<file path="src/rtl/pipelined_adder_pkg.sv">
// pipelined_adder_pkg
//   Shared helpers for the pipelined adder: chunk-width derivation, the
//   configuration legality check, the single-bit full adder the chunk
//   adder is built from, and the control half of a pipeline stage
//   register.
//
//   The data half of the stage register depends on WIDTH. A package
//   cannot see module parameters, so that part of the struct is declared
//   inside pipelined_adder. It wraps stage_flags_t.
package pipelined_adder_pkg;

    // Width of the slice of the operands that each pipeline stage resolves.
    function automatic int chunk_width(input int width, input int stages);
        return (stages > 0) ? (width / stages) : width;
    endfunction

    // The operands must split into STAGES equal, non-empty chunks.
    function automatic bit cfg_ok(input int width, input int stages);
        return (stages >= 1) && (width >= stages) && ((width % stages) == 0);
    endfunction

    // Single-bit full adder. Result is {carry_out, sum}.
    function automatic logic [1:0] full_add(input logic x, input logic y, input logic ci);
        return {(x & y) | (ci & (x ^ y)), x ^ y ^ ci};
    endfunction

    // Control part of a stage register.
    //   valid : slot carries a real operation (bubbles travel with valid=0)
    //   carry : carry out of the highest chunk resolved so far
    //   ovf   : signed overflow, as if the highest chunk resolved so far
    //           were the MSB chunk. Only the last stage's value is the
    //           true overflow of the full-width result.
    typedef struct packed {
        logic valid;
        logic carry;
        logic ovf;
    } stage_flags_t;

endpackage

</file>
<file path="src/rtl/pipelined_adder_chunk.sv">
// adder_chunk
//   Combinational CW-bit ripple-carry adder built from single-bit full
//   adders. One instance sits in front of each pipeline stage register.
//
//   Ports:
//     a_i, b_i  : CW-bit operand chunks (b_i is already inverted for subtraction)
//     c_i       : carry into bit 0 of the chunk
//     s_o       : CW-bit sum chunk
//     c_o       : carry out of the chunk MSB
//     c_msb_o   : carry into the chunk MSB; c_o ^ c_msb_o is the signed
//                 overflow when this chunk holds the word MSB
module adder_chunk
    import pipelined_adder_pkg::*;
#(
    parameter int CW = 4
) (
    input  logic [CW-1:0] a_i,
    input  logic [CW-1:0] b_i,
    input  logic          c_i,
    output logic [CW-1:0] s_o,
    output logic          c_o,
    output logic          c_msb_o
);

    always_comb begin
        logic [1:0] fa;
        logic       cy;
        fa      = '0;
        cy      = c_i;
        s_o     = '0;
        c_msb_o = 1'b0;
        for (int i = 0; i < CW; i++) begin
            if (i == CW - 1) begin
                c_msb_o = cy;
            end
            fa     = full_add(a_i[i], b_i[i], cy);
            s_o[i] = fa[0];
            cy     = fa[1];
        end
        c_o = cy;
    end

endmodule

</file>
<file path="src/rtl/pipelined_adder.sv">
// pipelined_adder
//   WIDTH-bit adder/subtractor split into STAGES equal chunks. Each clock
//   resolves one chunk, and the carry is registered between stages. One
//   operation per cycle is sustained. A single global stall freezes the
//   whole pipe while the output is held.
//
//   Ports:
//     clk, rst            : clock (rising edge), asynchronous active-high reset
//     in_valid / in_ready : input handshake; in_ready = !out_valid || out_ready
//     a, b                : WIDTH-bit operands
//     cin                 : carry-in for addition (ignored when sub=1)
//     sub                 : 0 -> a + b + cin, 1 -> a - b (a + ~b + 1)
//     out_valid/out_ready : output handshake
//     sum                 : result modulo 2^WIDTH
//     cout                : carry out of the MSB (for sub: 1 = no borrow)
//     ovf                 : signed two's-complement overflow
//
//   Latency: an operation accepted at edge n is presented after edge
//   n + STAGES - 1.
module pipelined_adder
    import pipelined_adder_pkg::*;
#(
    parameter int WIDTH  = 16,
    parameter int STAGES = 4
) (
    input  logic             clk,
    input  logic             rst,
    input  logic             in_valid,
    output logic             in_ready,
    input  logic [WIDTH-1:0] a,
    input  logic [WIDTH-1:0] b,
    input  logic             cin,
    input  logic             sub,
    output logic             out_valid,
    input  logic             out_ready,
    output logic [WIDTH-1:0] sum,
    output logic             cout,
    output logic             ovf
);

    localparam int CW = chunk_width(WIDTH, STAGES);

    if (!cfg_ok(WIDTH, STAGES)) begin : g_cfg_check
        $error("pipelined_adder: WIDTH (%0d) must be a positive multiple of STAGES (%0d)",
               WIDTH, STAGES);
    end

    // acc holds the completed sum chunks below the current stage and the
    // untouched operand-A chunks above it. Each stage overwrites its own
    // chunk in place. bop is the effective B (already inverted for sub).
    typedef struct packed {
        stage_flags_t     f;
        logic [WIDTH-1:0] acc;
        logic [WIDTH-1:0] bop;
    } stage_t;

    stage_t st_q [STAGES];
    stage_t st_d [STAGES];
    stage_t cap;
    logic   advance;

    // The whole pipe moves together. The only place a result can wait is
    // the last stage, so the pipe stalls only when that slot is held.
    assign advance  = !st_q[STAGES-1].f.valid || out_ready;
    assign in_ready = advance;

    // Subtraction is folded in at capture: invert B and force carry-in to 1.
    // After this point the stages never see sub.
    always_comb begin
        cap             = '0;
        cap.f.valid     = in_valid;
        cap.f.carry     = sub | cin;
        cap.acc         = a;
        cap.bop         = sub ? ~b : b;
    end

    for (genvar k = 0; k < STAGES; k++) begin : g_stage
        stage_t        prev;
        stage_t        nxt;
        logic [CW-1:0] s_chunk;
        logic          c_chunk;
        logic          c_msb;

        if (k == 0) begin : g_first
            assign prev = cap;
        end else begin : g_next
            assign prev = st_q[k-1];
        end

        adder_chunk #(
            .CW(CW)
        ) u_chunk (
            .a_i    (prev.acc[k*CW +: CW]),
            .b_i    (prev.bop[k*CW +: CW]),
            .c_i    (prev.f.carry),
            .s_o    (s_chunk),
            .c_o    (c_chunk),
            .c_msb_o(c_msb)
        );

        // Carry-in and carry-out of the MSB differ exactly when both
        // operand MSBs agree and the sum MSB does not. This is the usual
        // signed-overflow condition.
        always_comb begin
            nxt                    = prev;
            nxt.acc[k*CW +: CW]    = s_chunk;
            nxt.f.carry            = c_chunk;
            nxt.f.ovf              = c_chunk ^ c_msb;
        end

        assign st_d[k] = nxt;
    end

    // ---- stage registers: all load together on advance, all hold on stall ----
    always_ff @(posedge clk or posedge rst) begin
        if (rst) begin
            for (int k = 0; k < STAGES; k++) begin
                st_q[k] <= '0;
            end
        end else if (advance) begin
            for (int k = 0; k < STAGES; k++) begin
                st_q[k] <= st_d[k];
            end
        end
    end

    assign out_valid = st_q[STAGES-1].f.valid;
    assign sum       = st_q[STAGES-1].acc;
    assign cout      = st_q[STAGES-1].f.carry;
    assign ovf       = st_q[STAGES-1].f.ovf;

endmodule

</file>
<file path="config.mk">
export PLATFORM = ihp-sg13g2
export DESIGN_NAME = pipelined_adder
export DESIGN_NICKNAME = d
export VERILOG_FILES = /design/src/rtl/pipelined_adder_pkg.sv /design/src/rtl/pipelined_adder_chunk.sv /design/src/rtl/pipelined_adder.sv
export SDC_FILE = /design/constraint.sdc
export NUM_CORES = 1
export LEC_CHECK = 0
export BUFFER_PORTS_ARGS = -buffer_cell sg13g2_buf_2
export CORE_MARGIN = 35
export CORE_UTILIZATION = 52
export CTS_CLUSTER_SIZE = 6
export DETAILED_ROUTE_END_ITERATION = 7
export GPL_ROUTABILITY_DRIVEN = 0
export PLACE_DENSITY = 0.74
export SLEW_MARGIN = 20
export SYNTH_ARGS = -nofsm -noshare
export SYNTH_HDL_FRONTEND = slang
export SYNTH_SLANG_ARGS = --single-unit
</file>
<file path="constraint.sdc">
create_clock -name clk -period 1.9 [get_ports clk]
set_input_delay 0.19 -clock clk [delete_from_list [all_inputs] [get_ports clk]]
set_output_delay 0.19 -clock clk [all_outputs]
set_load 0.01 [all_outputs]
</file>
# [After elaboration in Yosys (flattened, before gate mapping)]
# Index checks and enable logic that the tools add are counted.
[op_classes] n_reduce_logical=2 n_mux=1 bitwise_logic=83
[ops] operator="1-bit XOR" count=33
[ops] operator="1-bit AND" count=32
[ops] operator="1-bit bitwise OR" count=17
[ops] operator="16-bit two-way mux" count=1
[ops] operator="16-bit NOT" count=1
[ops] operator="1-bit logical NOT" count=1
[ops] operator="1-bit logical OR" count=1
[word_totals] in_bits=38 output_inout_bits=20 elab_cells=102 reg_bits=121

# [Depth between registers and ports, before layout]
# Gate-level depths: netlist of the first run.
[logic_depth] depth_word=11 depth_mapped=7 mapped_depth_nobuf=6

# [By module]
# A second synthesis of the first run with hierarchy kept.
[unflattened] hier_cells=331 hier_area_um2=8179.0
[by_module_without_submodules] module="pipelined_adder" cells_each=227 instances=1 area_per_inst_um2=7054.4 seq_area_each_um2=4751.9
[by_module_without_submodules] module="adder_chunk" cells_each=26 instances=4 area_per_inst_um2=281.2 seq_area_each_um2=0.0

# [Worst setup path before layout of the first run]
# Ideal clock, no wire load.
[synth_path] path_type="input -> register" start="in cin" end="reg st_q, in the netlist g_stage[1].prev[33]" t_arrival_ns=0.892 n_path_buf=0 setup_ns=0.138 required_ns=1.762 path_slack_ns=0.870 stages=5 path_cell_list="a221oi_1 > a21o_1 > a221oi_1 > a221oi_1 > a221oi_1"
[synth_via] elab_chain_len=9
[synth_rtl] item="from (decl)" line_no="pipelined_adder.sv:32" text="input logic cin,"
[synth_rtl] item="1-bit bitwise OR" line_no="pipelined_adder.sv:72" text="cap.f.carry = sub | cin;"
[synth_rtl] item="1-bit AND" line_no="pipelined_adder_pkg.sv:24" text="return {(x & y) | (ci & (x ^ y)), x ^ y ^ ci};"
[synth_rtl] item="1-bit bitwise OR" line_no="pipelined_adder_pkg.sv:24"
[synth_rtl] item="1-bit AND" line_no="pipelined_adder_pkg.sv:24"
[synth_rtl] item="1-bit bitwise OR" line_no="pipelined_adder_pkg.sv:24"
[synth_rtl] item="1-bit AND" line_no="pipelined_adder_pkg.sv:24"
[synth_rtl] item="1-bit bitwise OR" line_no="pipelined_adder_pkg.sv:24"
[synth_rtl] item="1-bit AND" line_no="pipelined_adder_pkg.sv:24"
[synth_rtl] item="1-bit bitwise OR" line_no="pipelined_adder_pkg.sv:24"
[synth_rtl] item="to (signal, indexed assignment)" line_no="pipelined_adder.sv:122" text="st_q[k] <= st_d[k];"
[synth_rtl] item="to (decl)" line_no="pipelined_adder.sv:57" text="stage_t st_q [STAGES];"
# Every way passes these cells.
# A chain may end at the register's enable or synchronous reset.

# [Worst setup path in the final report of the first run]
[layout_path] start="reg st_q, in the netlist out_valid" end="out in_ready"
[layout_via] elab_chain_len=2
[layout_rtl] item="1-bit logical NOT" line_no="pipelined_adder.sv:64" text="assign advance = !st_q[STAGES-1].f.valid || out_ready;"
[layout_rtl] item="1-bit logical OR" line_no="pipelined_adder.sv:64"
[layout_rtl] item="to (decl)" line_no="pipelined_adder.sv:29" text="output logic in_ready,"
# Every way passes these cells.

==> out/metrics.csv, run 1 <==
metric,value,unit
status,finished with violations,
failing checks,max-fanout violations,
Fin Clk Skew,0.00418,ns
Layout area overhead,15.0,%
critical path's largest stage delay,0.20,ns
max cap viols,0,
Site Rows,32,
final WL,13.2,mm
CTS Hold Buffers Added,0,
CTS tree,done,
Core Area,15000,µm²
Synth top area share,59.3,%
Post-Synthesis Cell Area,8020,µm²
Ys Warns,1,
Clock transition at path regs,0.04,ns
"top cells by area, synth","dfrbpq_1 (59%), mux2_1 (14%), xnor2_1 (6.5%)",
number of hold violations in the final report,0,
gr ovfl total,0,
CTS Buffer Depth,2,
DRT iter0 DRCs,177,
Worst R2R End,sum[1],
largest net degree at the start of global routing,17,
WHS Endpoint,g_stage[1].nxt[26],
initial antenna violation count,0,
Mean Syn Cell Area,21.2,µm²
Worst Hold Launch,a[10],
PD cells,793,nW/µm²
global-route wire length before repair,20.1,mm
Fmax achieved,671,MHz
IO Port Bufs,57,
Period minus WS final,1.49,ns
Tapcells,0,
leakage,421,nW
hpwl dp,10.5,mm
CP Cell Sequence,nor2b_1 > inv_1 > buf_1 > buf_1 > buf_2,
placed cells,464,
Post-Syn Instances,378,
Syn Nets,416,
nature of the critical path endpoint,output pin,
vias in the first global route,3042,
Slowest cell on crit path,inv_1,
period utilisation layout,78.5,%
Bufs and invs on worst path,4,
I/O pins,58,
initial core utilization,53.5,%
max-fanout violation count,1,
fin nets,521,
"delay-heaviest family, CP",buffers and inverters,
setup-violating endpoint count in the final report,0,
Worst Setup Path Type,reg -> out,
Slew headroom,83.4,%
Least-Margin Pin Slew,0.417,ns
Worst Hold Path Cells,2,
clk sinks,97,
RSZ-0062 raised after global routing,no,
CP Data Arrival Time,1.30,ns
post_cts resized,0,
Num CTS Buffers,17,
vias,2981,
Netlist cell types,23,
Antenna Cells,0,
#FFs+latches synth,97,
sequential area share after synthesis,59.3,%
Routed wire per std cell,26.6,µm
post-route setup TNS,0,ns
share of layout cells above drive strength 1,15.5,%
Vias/cell,6.01,
Worst VDD drop,0.0136,V
"Clk Latency, worst-skew pair",0.33,ns
"Cell Count, Final, Fillers Out",496,
drt pass-1 iters,4,
Hold WC Path Type,in -> reg,
worst r2r path cells,5,
Crit path depth,5,
reg2reg start,out_valid,
most frequent CP cell,buf_1,
die height,194,µm
post-CTS setup buffers,0,
clock root buffer,buf_4,
CP Launch Type,flip-flop,
die area,37700,µm²
CP Max Fanout,8,
"Slew Viols, Final",0,
post-route ant nets,0,
Reg2Reg Setup Slack,0.61,ns
CP required,1.71,ns
"area leader, netlist",dfrbpq_1,
Die X,194,µm
Max H-tree Level,4,
Final Util,61.5,%
Global Route Usage Sum,4.76,%
DRC errors left,0,
==> cells in the mapped netlist <==
library cell / instances
a21o_1: 5
a21oi_1: 13
a221oi_1: 5
a22oi_1: 3
and2_1: 2
buf_1: 14
buf_2: 2
buf_4: 1
dfrbpq_1: 97
inv_1: 11
mux2_1: 62
nand2_1: 38
nand2b_1: 4
nand3_1: 4
nand3b_1: 1
nand4_1: 2
nor2_1: 18
nor2b_1: 4
nor3_1: 8
o21ai_1: 36
or2_1: 1
xnor2_1: 36
xor2_1: 11
==> per-stage QoR <==
stage / setup slack, ns / cell area [µm²] / hold WS (ns) / power, mW
after global routing: 0.257 / 9220 / 0.0142 / 7.67
after global placement: 0.530 / 8740 / 0.269 / 6.11
after floorplan: 0.654 / 8020 / 0.262 / 5.62
final: 0.409 / 9220 / 0.0469 / 7.31
after CTS: 0.370 / 9220 / 0.0306 / 7.37
after detailed placement: 0.458 / 8740 / 0.277 / 6.19
==> kinds of logic (layout without fill, tap and decap cells) <==
| family | after synthesis | count (layout) | synth area share, % |
|---|---|---|---|
| flops | 97 | 97 | 59.3 |
| simple gates | 82 | 82 | 8.10 |
| compound gates | 62 | 62 | 7.65 |
| mux | 62 | 62 | 14.0 |
| xor+xnor | 47 | 47 | 8.51 |
| buf+inv | 28 | 146 | 2.42 |
==> flip-flops by register name, indices dropped and copies added (netlist names) <==
name	cells
g_stage.nxt	63
sum	16
g_stage.prev	15
cout	1
out_valid	1
ovf	1
==> worst register-to-register path, stage delays in order, from the launching register on <==
cell	delay (ns)
dfrbpq_1	0.18
nor2b_1	0.19
buf_1	0.21
buf_1	0.18
buf_1	0.21
mux2_1	0.20
==> cells in the final DEF, fill, tap and decap left out, types with 2 or more instances in the layout <==
cell type   n
buf_2      58
a221oi_1    5
buf_1      44
dfrbpq_1   97
a21oi_1    13
nand2b_1    4
nor3_1      8
xor2_1     11
buf_4       2
nor2_1     18
nor2b_1     4
o21ai_1    36
mux2_1     62
and2_1      2
a22oi_1     3
inv_1      25
nand3_1     4
nand4_1     2
nand2_1    38
xnor2_1    36
a21o_1      5
buf_8      16
==> routing by layer <==
layer,wire length (µm),global-route usage (%)
Metal4,255,0
Metal2,7530,12.5
Metal3,5430,7.07
Metal5,0,0
==> how the worst max path moves through the flow <==
| stage | from | end | slack [ns] |
|---|---|---|---|
| after floorplan | rst | cout | 0.65 |
| after CTS | out_valid | in_ready | 0.37 |
| after global placement | sub | g_stage[1].prev[33] | 0.53 |
| after global routing | out_valid | in_ready | 0.26 |
| final | out_valid | in_ready | 0.41 |
| after detailed placement | sub | g_stage[1].prev[33] | 0.46 |
==> area by class of cell <==
type                    count  area, µm²
clock buffers              17        392
flip-flops and latches     97       4750
clock inverters            15       81.6
fillers                   728       5760
inverters                  11       61.7
multi-input cells         253       3070
repair buffers            103        860
==> power by group <==
group	switching, mW	total (mW)	internal [mW]
Clock	0.513	1.17	0.658
Combinational	0.800	1.79	0.985
Sequential	0.368	4.35	3.98
No activity file was read; power rests on OpenSTA's default activity.
==> inputs of run 2 (changes only) <==
ABC_AREA = 1   (was unset)
CORE_UTILIZATION = 54   (was 52)
clock period = 1.4 ns   (was 1.9 ns; I/O delays follow)
==> out/metrics.csv, run 2 <==
metric,value,unit,change
status,finished with violations,,
failing checks,max-fanout violations,,
Slowest cell on crit path,nor2b_1,,
Fillers,674,,-7.4%
Clock power frac,16.6,%,+0.6 points
CP Cell Sequence,nor2b_1 > inv_1 > buf_1 > buf_2,,
top post-synthesis cells by count,"dfrbpq_1 (97), nand2_1 (71), o21ai_1 (38), mux2_1 (34), inv_1 (28)",,
critical path's largest stage delay,0.19,ns,about the same
DRT iter0 DRCs,88,,-50%
Worst Hold Launch,b[6],,
RSZ-0062 raised after global routing,no,,
Worst Setup Path Type,reg -> out,,
"Slew Viols, Final",0,,unchanged
part of the power in registers,60.2,%,+0.7 points
CP Data Arrival Time,1.08,ns,-0.22 ns
setup-violating endpoint count in the final report,0,,unchanged
nature of the critical path endpoint,output pin,,
Post-Syn Instances,404,,+6.9%
Core Area,14100,µm²,-6.1%
Hold WC Path Type,in -> reg,,
Tot Pwr,9.56,mW,+31%
Logic pwr share,23.2,%,-1.2 points
Worst Setup Slack post-DPL,0.241,ns,-0.217 ns
vias in the first global route,3085,,+1.4%
I/O pins,58,,unchanged
Clock transition at path regs,0.04,ns,about the same
number of hold violations in the final report,0,,unchanged
Mean Syn Cell Area,19.4,µm²,-8.6%
"Clk Latency, worst-skew pair",0.34,ns,about the same
Reg2Reg Setup Slack,0.23,ns,-0.38 ns
Ys Warns,1,,unchanged
post-route ant nets,0,,unchanged
Antenna Cells,0,,unchanged
Worst Hold Path Cells,3,,+1
CTS tree,done,,
FF/Latch Area,4750,µm²,unchanged
worst r2r path cells,6,,+1
CP Max Fanout,4,,-4
most common cell in the synthesized netlist,dfrbpq_1,,
initial core utilization,55.7,%,+2.2 points
sequential area share after synthesis,60.7,%,+1.4 points
Max H-tree Level,4,,unchanged
Routed wire per std cell,22.8,µm,-15%
most frequent cells in the layout,"dfrbpq_1 (97), nand2_1 (71), buf_2 (65)",,
Fin Clk Skew,0.00508,ns,+0.000907 ns
CP required,1.26,ns,-0.45 ns
"top cells by area, synth","dfrbpq_1 (61%), mux2_1 (7.9%), nand2_1 (6.6%)",,
DRC errors left,0,,unchanged
Worst VDD drop,0.0212,V,+56%
global-route wire length before repair,19.3,mm,-3.9%
gr ovfl total,0,,unchanged
CP Launch Type,flip-flop,,
die area,36300,µm²,-3.8%
share of layout cells above drive strength 1,16.9,%,+1.4 points
clock root buffer,buf_4,,
hold slack final,0.0139,ns,-0.0331 ns
leakage,360,nW,-15%
switch share,23.0,%,-0.052 points
Layout area overhead,19.0,%,
post-CTS setup buffers,0,,unchanged
hpwl dp,9.82,mm,-6.6%
IO Port Bufs,57,,unchanged
Syn Nets,442,,+6.3%
flip-flop count of the largest register after layout,63,,unchanged
Synth top area share,60.7,%,+1.4 points
max cap viols,0,,unchanged
CTS Buffer Depth,2,,unchanged
final WL,12.4,mm,-6.5%
Die X,190,µm,-1.9%
Global Route Usage Sum,4.61,%,-0.15 points
NetSw,2.20,mW,+31%
max-fanout violation count,1,,unchanged
ys flop type,dfrbpq_1,,
drt pass-1 iters,4,,unchanged
period utilisation layout,86.9,%,
Num CTS Buffers,17,,unchanged
Fmax achieved,822,MHz,
Period minus WS final,1.22,ns,
Slew headroom,90.6,%,+7.3 points
"commonest non-fill, non-tap cell in the layout",dfrbpq_1,,
clk sinks,97,,unchanged
PD cells,1030,nW/µm²,+29%
post-route setup TNS,0,ns,unchanged
#FFs+latches synth,97,,unchanged
setup ws final,0.183,ns,-0.225 ns
reg2reg start,out_valid,,
Worst R2R End,g_stage[1].nxt[4],,
largest net degree at the start of global routing,17,,unchanged
Tapcells,0,,unchanged
fin nets,568,,+9.0%
WHS Endpoint,g_stage[1].nxt[6],,
"area leader, netlist",dfrbpq_1,,
Least-Margin Pin Slew,0.235,ns,-0.182 ns
Final Util,66.3,%,+4.7 points
Vias/cell,5.41,,-10%
vias,2936,,-1.5%
multi-input logic area,2730,µm²,-11%
die height,190,µm,-1.9%
Netlist cell types,23,,unchanged
Post-Synthesis Cell Area,7830,µm²,-2.3%
initial antenna violation count,0,,unchanged
Site Rows,31,,-3.1%
cell internal pwr,7.37,mW,+31%
## run 2: cell types whose count changed after synthesis, moves of 5 or more
cell,before,now
nand2_1,38,71
mux2_1,62,34
inv_1,11,28
a21oi_1,13,27
xnor2_1,36,22
nor2_1,18,27
nor3_1,8,0
nand2_2,0,6
a221oi_1,5,0
xor2_1,11,16
## run 2: through the flow
step	area, µm²	std cells
final	9320	543
after global routing	9320	543
after CTS	9270	540
after detailed placement	8550	493
after global placement	8550	493
after floorplan	7830	404
## run 2: area by class of cell
class	count	share of cell area, %
clock buffers	17	4.21
clock inverters	15	0.876
inverters	28	1.65
multi-input cells	260	29.3
flip-flops and latches	97	51.0
repair buffers	126	13.0
## run 2: cell families (layout without fill, tap and decap cells)
| family | count (synthesis) | count (layout) | synth area share (%) |
|---|---|---|---|
| xor+xnor | 38 | 38 | 7.04 |
| simple gates | 120 | 120 | 11.9 |
| mux | 34 | 34 | 7.88 |
| buf+inv | 47 | 186 | 4.49 |
| flops | 97 | 97 | 60.7 |
| compound gates | 68 | 68 | 8.02 |
## run 2: critical path: cells and delay by family (launching register included)
family / cells / cell delay, ns
buffers and inverters: 3 / 0.38
AND/OR/NAND/NOR: 1 / 0.19
flip-flops: 1 / 0.18
## run 2: layer usage
| layer | vias to the layer above | global-route usage [%] | routed length [µm] |
|---|---|---|---|
| Metal1 | 1650 | - | - |
| Metal3 | 22 | 7.40 | 5350 |
| Metal4 | 0 | 0 | 121 |
| Metal2 | 1264 | 11.4 | 6880 |
| Metal5 | - | 0 | 0 |
## run 2: how the worst max path moves through the flow
stage,from,end,cells past startpoint
floorplan,rst,cout,1
finish,out_valid,in_ready,4
global route,out_valid,in_ready,4
CTS,out_valid,in_ready,4
detailed placement,out_valid,g_stage[1].nxt[4],6
global placement,out_valid,g_stage[1].nxt[5],6
## run 2: power by group through the flow
stage | logic [mW] | clock network [mW] | registers (mW)
finish | 2.21 | 1.59 | 5.76
global route | 2.50 | 1.71 | 5.86
CTS | 2.25 | 1.61 | 5.78
detailed placement | 2.21 | 0 | 5.82
global placement | 2.16 | 0 | 5.78
floorplan | 1.57 | 0 | 5.75
## run 2: timing repair
item / 4_1_cts / 5_1_grt
hold buffers: 15 / 3
endpoints found under the hold margin: 15 / 3
setup endpoints to repair: 0 / 0
gates resized for setup: 0 / 0
==> inputs of run 3 (changes only) <==
ABC_AREA = 0   (was 1)
BUFFER_PORTS_ARGS = unset   (was -buffer_cell sg13g2_buf_2)
DONT_BUFFER_PORTS = 1   (was unset)
PLACE_DENSITY = 0.69   (was 0.74)
==> out/metrics.csv, run 3 (synthesis gave the netlist of run 1 again) <==
metric,value,unit,change
Hold WC Path Type,in -> reg,,
most frequent cells in the layout,"dfrbpq_1 (97), mux2_1 (62), dlygate4sd3_1 (39)",,
Worst Hold Launch,sub,,
switch share,22.7,%,-0.27 points
Fmax achieved,829,MHz,+0.89%
reg2reg start,out_valid,,
Global Route Usage Sum,5.02,%,+0.41 points
initial core utilization,56.3,%,+0.64 points
Setup crit start,out_valid,,
Layout area overhead,16.5,%,
Tapcells,0,,unchanged
WL Metal4,87,µm,-28%
Core Area,14200,µm²,+1.2%
drt pass-1 iters,4,,unchanged
IO Port Bufs,0,,-100%
finished layout cell area,9340,µm²,+0.25%
FF/Latch Area,4750,µm²,unchanged
max-fanout violation count,1,,unchanged
multi-input logic area,3070,µm²,+13%
hold slack final,-0.00386,ns,-0.0177 ns
share of layout cells above drive strength 1,5.68,%,-11 points
nature of the critical path endpoint,output pin,,
clk sinks,97,,unchanged
"Clk Latency, worst-skew pair",0.34,ns,about the same
setup-violating endpoint count in the final report,0,,unchanged
Tot Pwr,9.80,mW,+2.5%
cell internal pwr,7.57,mW,+2.8%
Site Rows,31,,unchanged
fin nets,500,,-12%
Clock power frac,16.2,%,-0.4 points
Worst Setup Slack post-DPL,0.251,ns,+0.00948 ns
global-route wire length before repair,20.9,mm,+8.1%
CTS tree,done,,
Worst VDD drop,0.0150,V,-29%
Worst Setup Path Type,reg -> out,,
post-CTS setup buffers,0,,unchanged
Fillers,648,,-3.9%
number of hold violations in the final report,1,,+1
Logic pwr share,22.3,%,-0.9 points
Max H-tree Level,4,,unchanged
vias in the first global route,3096,,+0.36%
clock root buffer,buf_4,,
Metal2 WL,7.44,mm,+8.2%
I/O pins,58,,unchanged
gr ovfl total,0,,unchanged
Num CTS Buffers,17,,unchanged
Routed wire per std cell,27.8,µm,+22%
CTS Buffer Depth,2,,unchanged
DRT iter0 DRCs,125,,+42%
"Slew Viols, Final",0,,unchanged
Clock transition at path regs,0.04,ns,about the same
Metal3 WL post-DR,5.68,mm,+6.1%
leakage,376,nW,+4.3%
final WL,13.2,mm,+6.9%
RSZ-0062 raised after global routing,no,,
part of the power in registers,61.5,%,+1.3 points
status,finished with violations,,
CP required,1.26,ns,about the same
Die X,192,µm,+0.74%
CP Launch Type,flip-flop,,
PD cells,1050,nW/µm²,+2.2%
Period minus WS final,1.21,ns,-0.0107 ns
period utilisation layout,86.1,%,-0.77 points
setup ws final,0.194,ns,+0.0107 ns
"commonest non-fill, non-tap cell in the layout",dfrbpq_1,,
die area,36800,µm²,+1.5%
CP Data Arrival Time,1.07,ns,about the same
Fin Clk Skew,0.00454,ns,-0.000546 ns
Slew headroom,85.2,%,-5.4 points
Least-Margin Pin Slew,0.370,ns,+0.135 ns
vias,2877,,-2.0%
Antenna Cells,0,,unchanged
largest net degree at the start of global routing,22,,+5
die height,192,µm,+0.74%
post-route setup TNS,0,ns,unchanged
NetSw,2.22,mW,+1.2%
CP Max Fanout,8,,+4
max cap viols,0,,unchanged
initial antenna violation count,0,,unchanged
failing checks,"negative hold slack, max-fanout violations",,
dpl cell area,8230,µm²,-3.7%
post_cts resized,0,,unchanged
hpwl dp,10.0,mm,+2.0%
DRC errors left,0,,unchanged
Vias/cell,6.06,,+12%
flip-flop count of the largest register after layout,63,,unchanged
post-route ant nets,0,,unchanged
==> run 3: cell count changes in the layout (fill, tap and decap cells not counted), sizes merged, moves of 5 or more <==
cell	change
mux2	+28
dlygate4sd3	+21
nand2	-39
xnor2	+14
buf	-65
a21oi	-15
nor2	-10
a221oi	+5
xor2	-5
nor3	+8
inv	-17
==> run 3: critical path, stage by stage (launching register included) <==
cell	delay (ns)
dfrbpq_1	0.21
nor2b_1	0.15
inv_1	0.06
buf_2	0.14
buf_2	0.16
==> run 3: power by group through the flow <==
stage | sequential [mW] | combinational, mW | clock, mW
after floorplan | 5.86 | 1.76 | 0
after global placement | 6.09 | 2.06 | 0
after detailed placement | 6.11 | 2.09 | 0
after CTS | 6.07 | 2.19 | 1.62
after global routing | 6.17 | 2.42 | 1.73
final | 6.03 | 2.18 | 1.59
==> run 3: final cells by class <==
cell class | instances | area share, %
Timing Repair Buffer | 82 | 10.5
Clock inverter | 15 | 0.874
Clock buffer | 17 | 4.19
Multi-Input combinational cell | 253 | 32.9
Sequential cell | 97 | 50.9
Inverter | 11 | 0.660
==> run 3: path summary, 6_finish.rpt <==
| kind | end | slack (ns) | cells after the start |
|---|---|---|---|
| min in group asynchronous | g_stage[2].prev[25] | 0.39 | 2 |
| worst max register to register | g_stage[1].nxt[10] | 0.26 | 7 |
| max in group asynchronous | g_stage[2].nxt[19] | 0.49 | 4 |
| worst min-delay path | g_stage[1].nxt[5] | -0.004 | 2 |
| worst min register to register | out_valid | 0.28 | 1 |
| worst max-delay path | in_ready | 0.19 | 4 |
==> run 3: through the flow <==
stage / util (%) / instances
6_report: 65.7 / 475
5_1_grt: 65.7 / 475
4_1_cts: 65.7 / 475
3_5_place_dp: 57.8 / 404
3_3_place_gp: 57.8 / 404
2_1_floorplan: - / 378
==> run 3: per-layer routing <==
metal / track usage [%] / part of all wire [%] / vias to the layer above
Metal1: - / - / 1562
Metal2: 12.7 / 56 / 1300
Metal3: 7.87 / 43 / 15
Metal4: 0.0357 / 0.66 / 0
Metal5: 0 / 0 / -
==> run 3: repair_timing <==
item	4_1_cts	5_1_grt
endpoints found under the hold margin	30	0
setup endpoints to repair	0	0
hold buffers	39	0
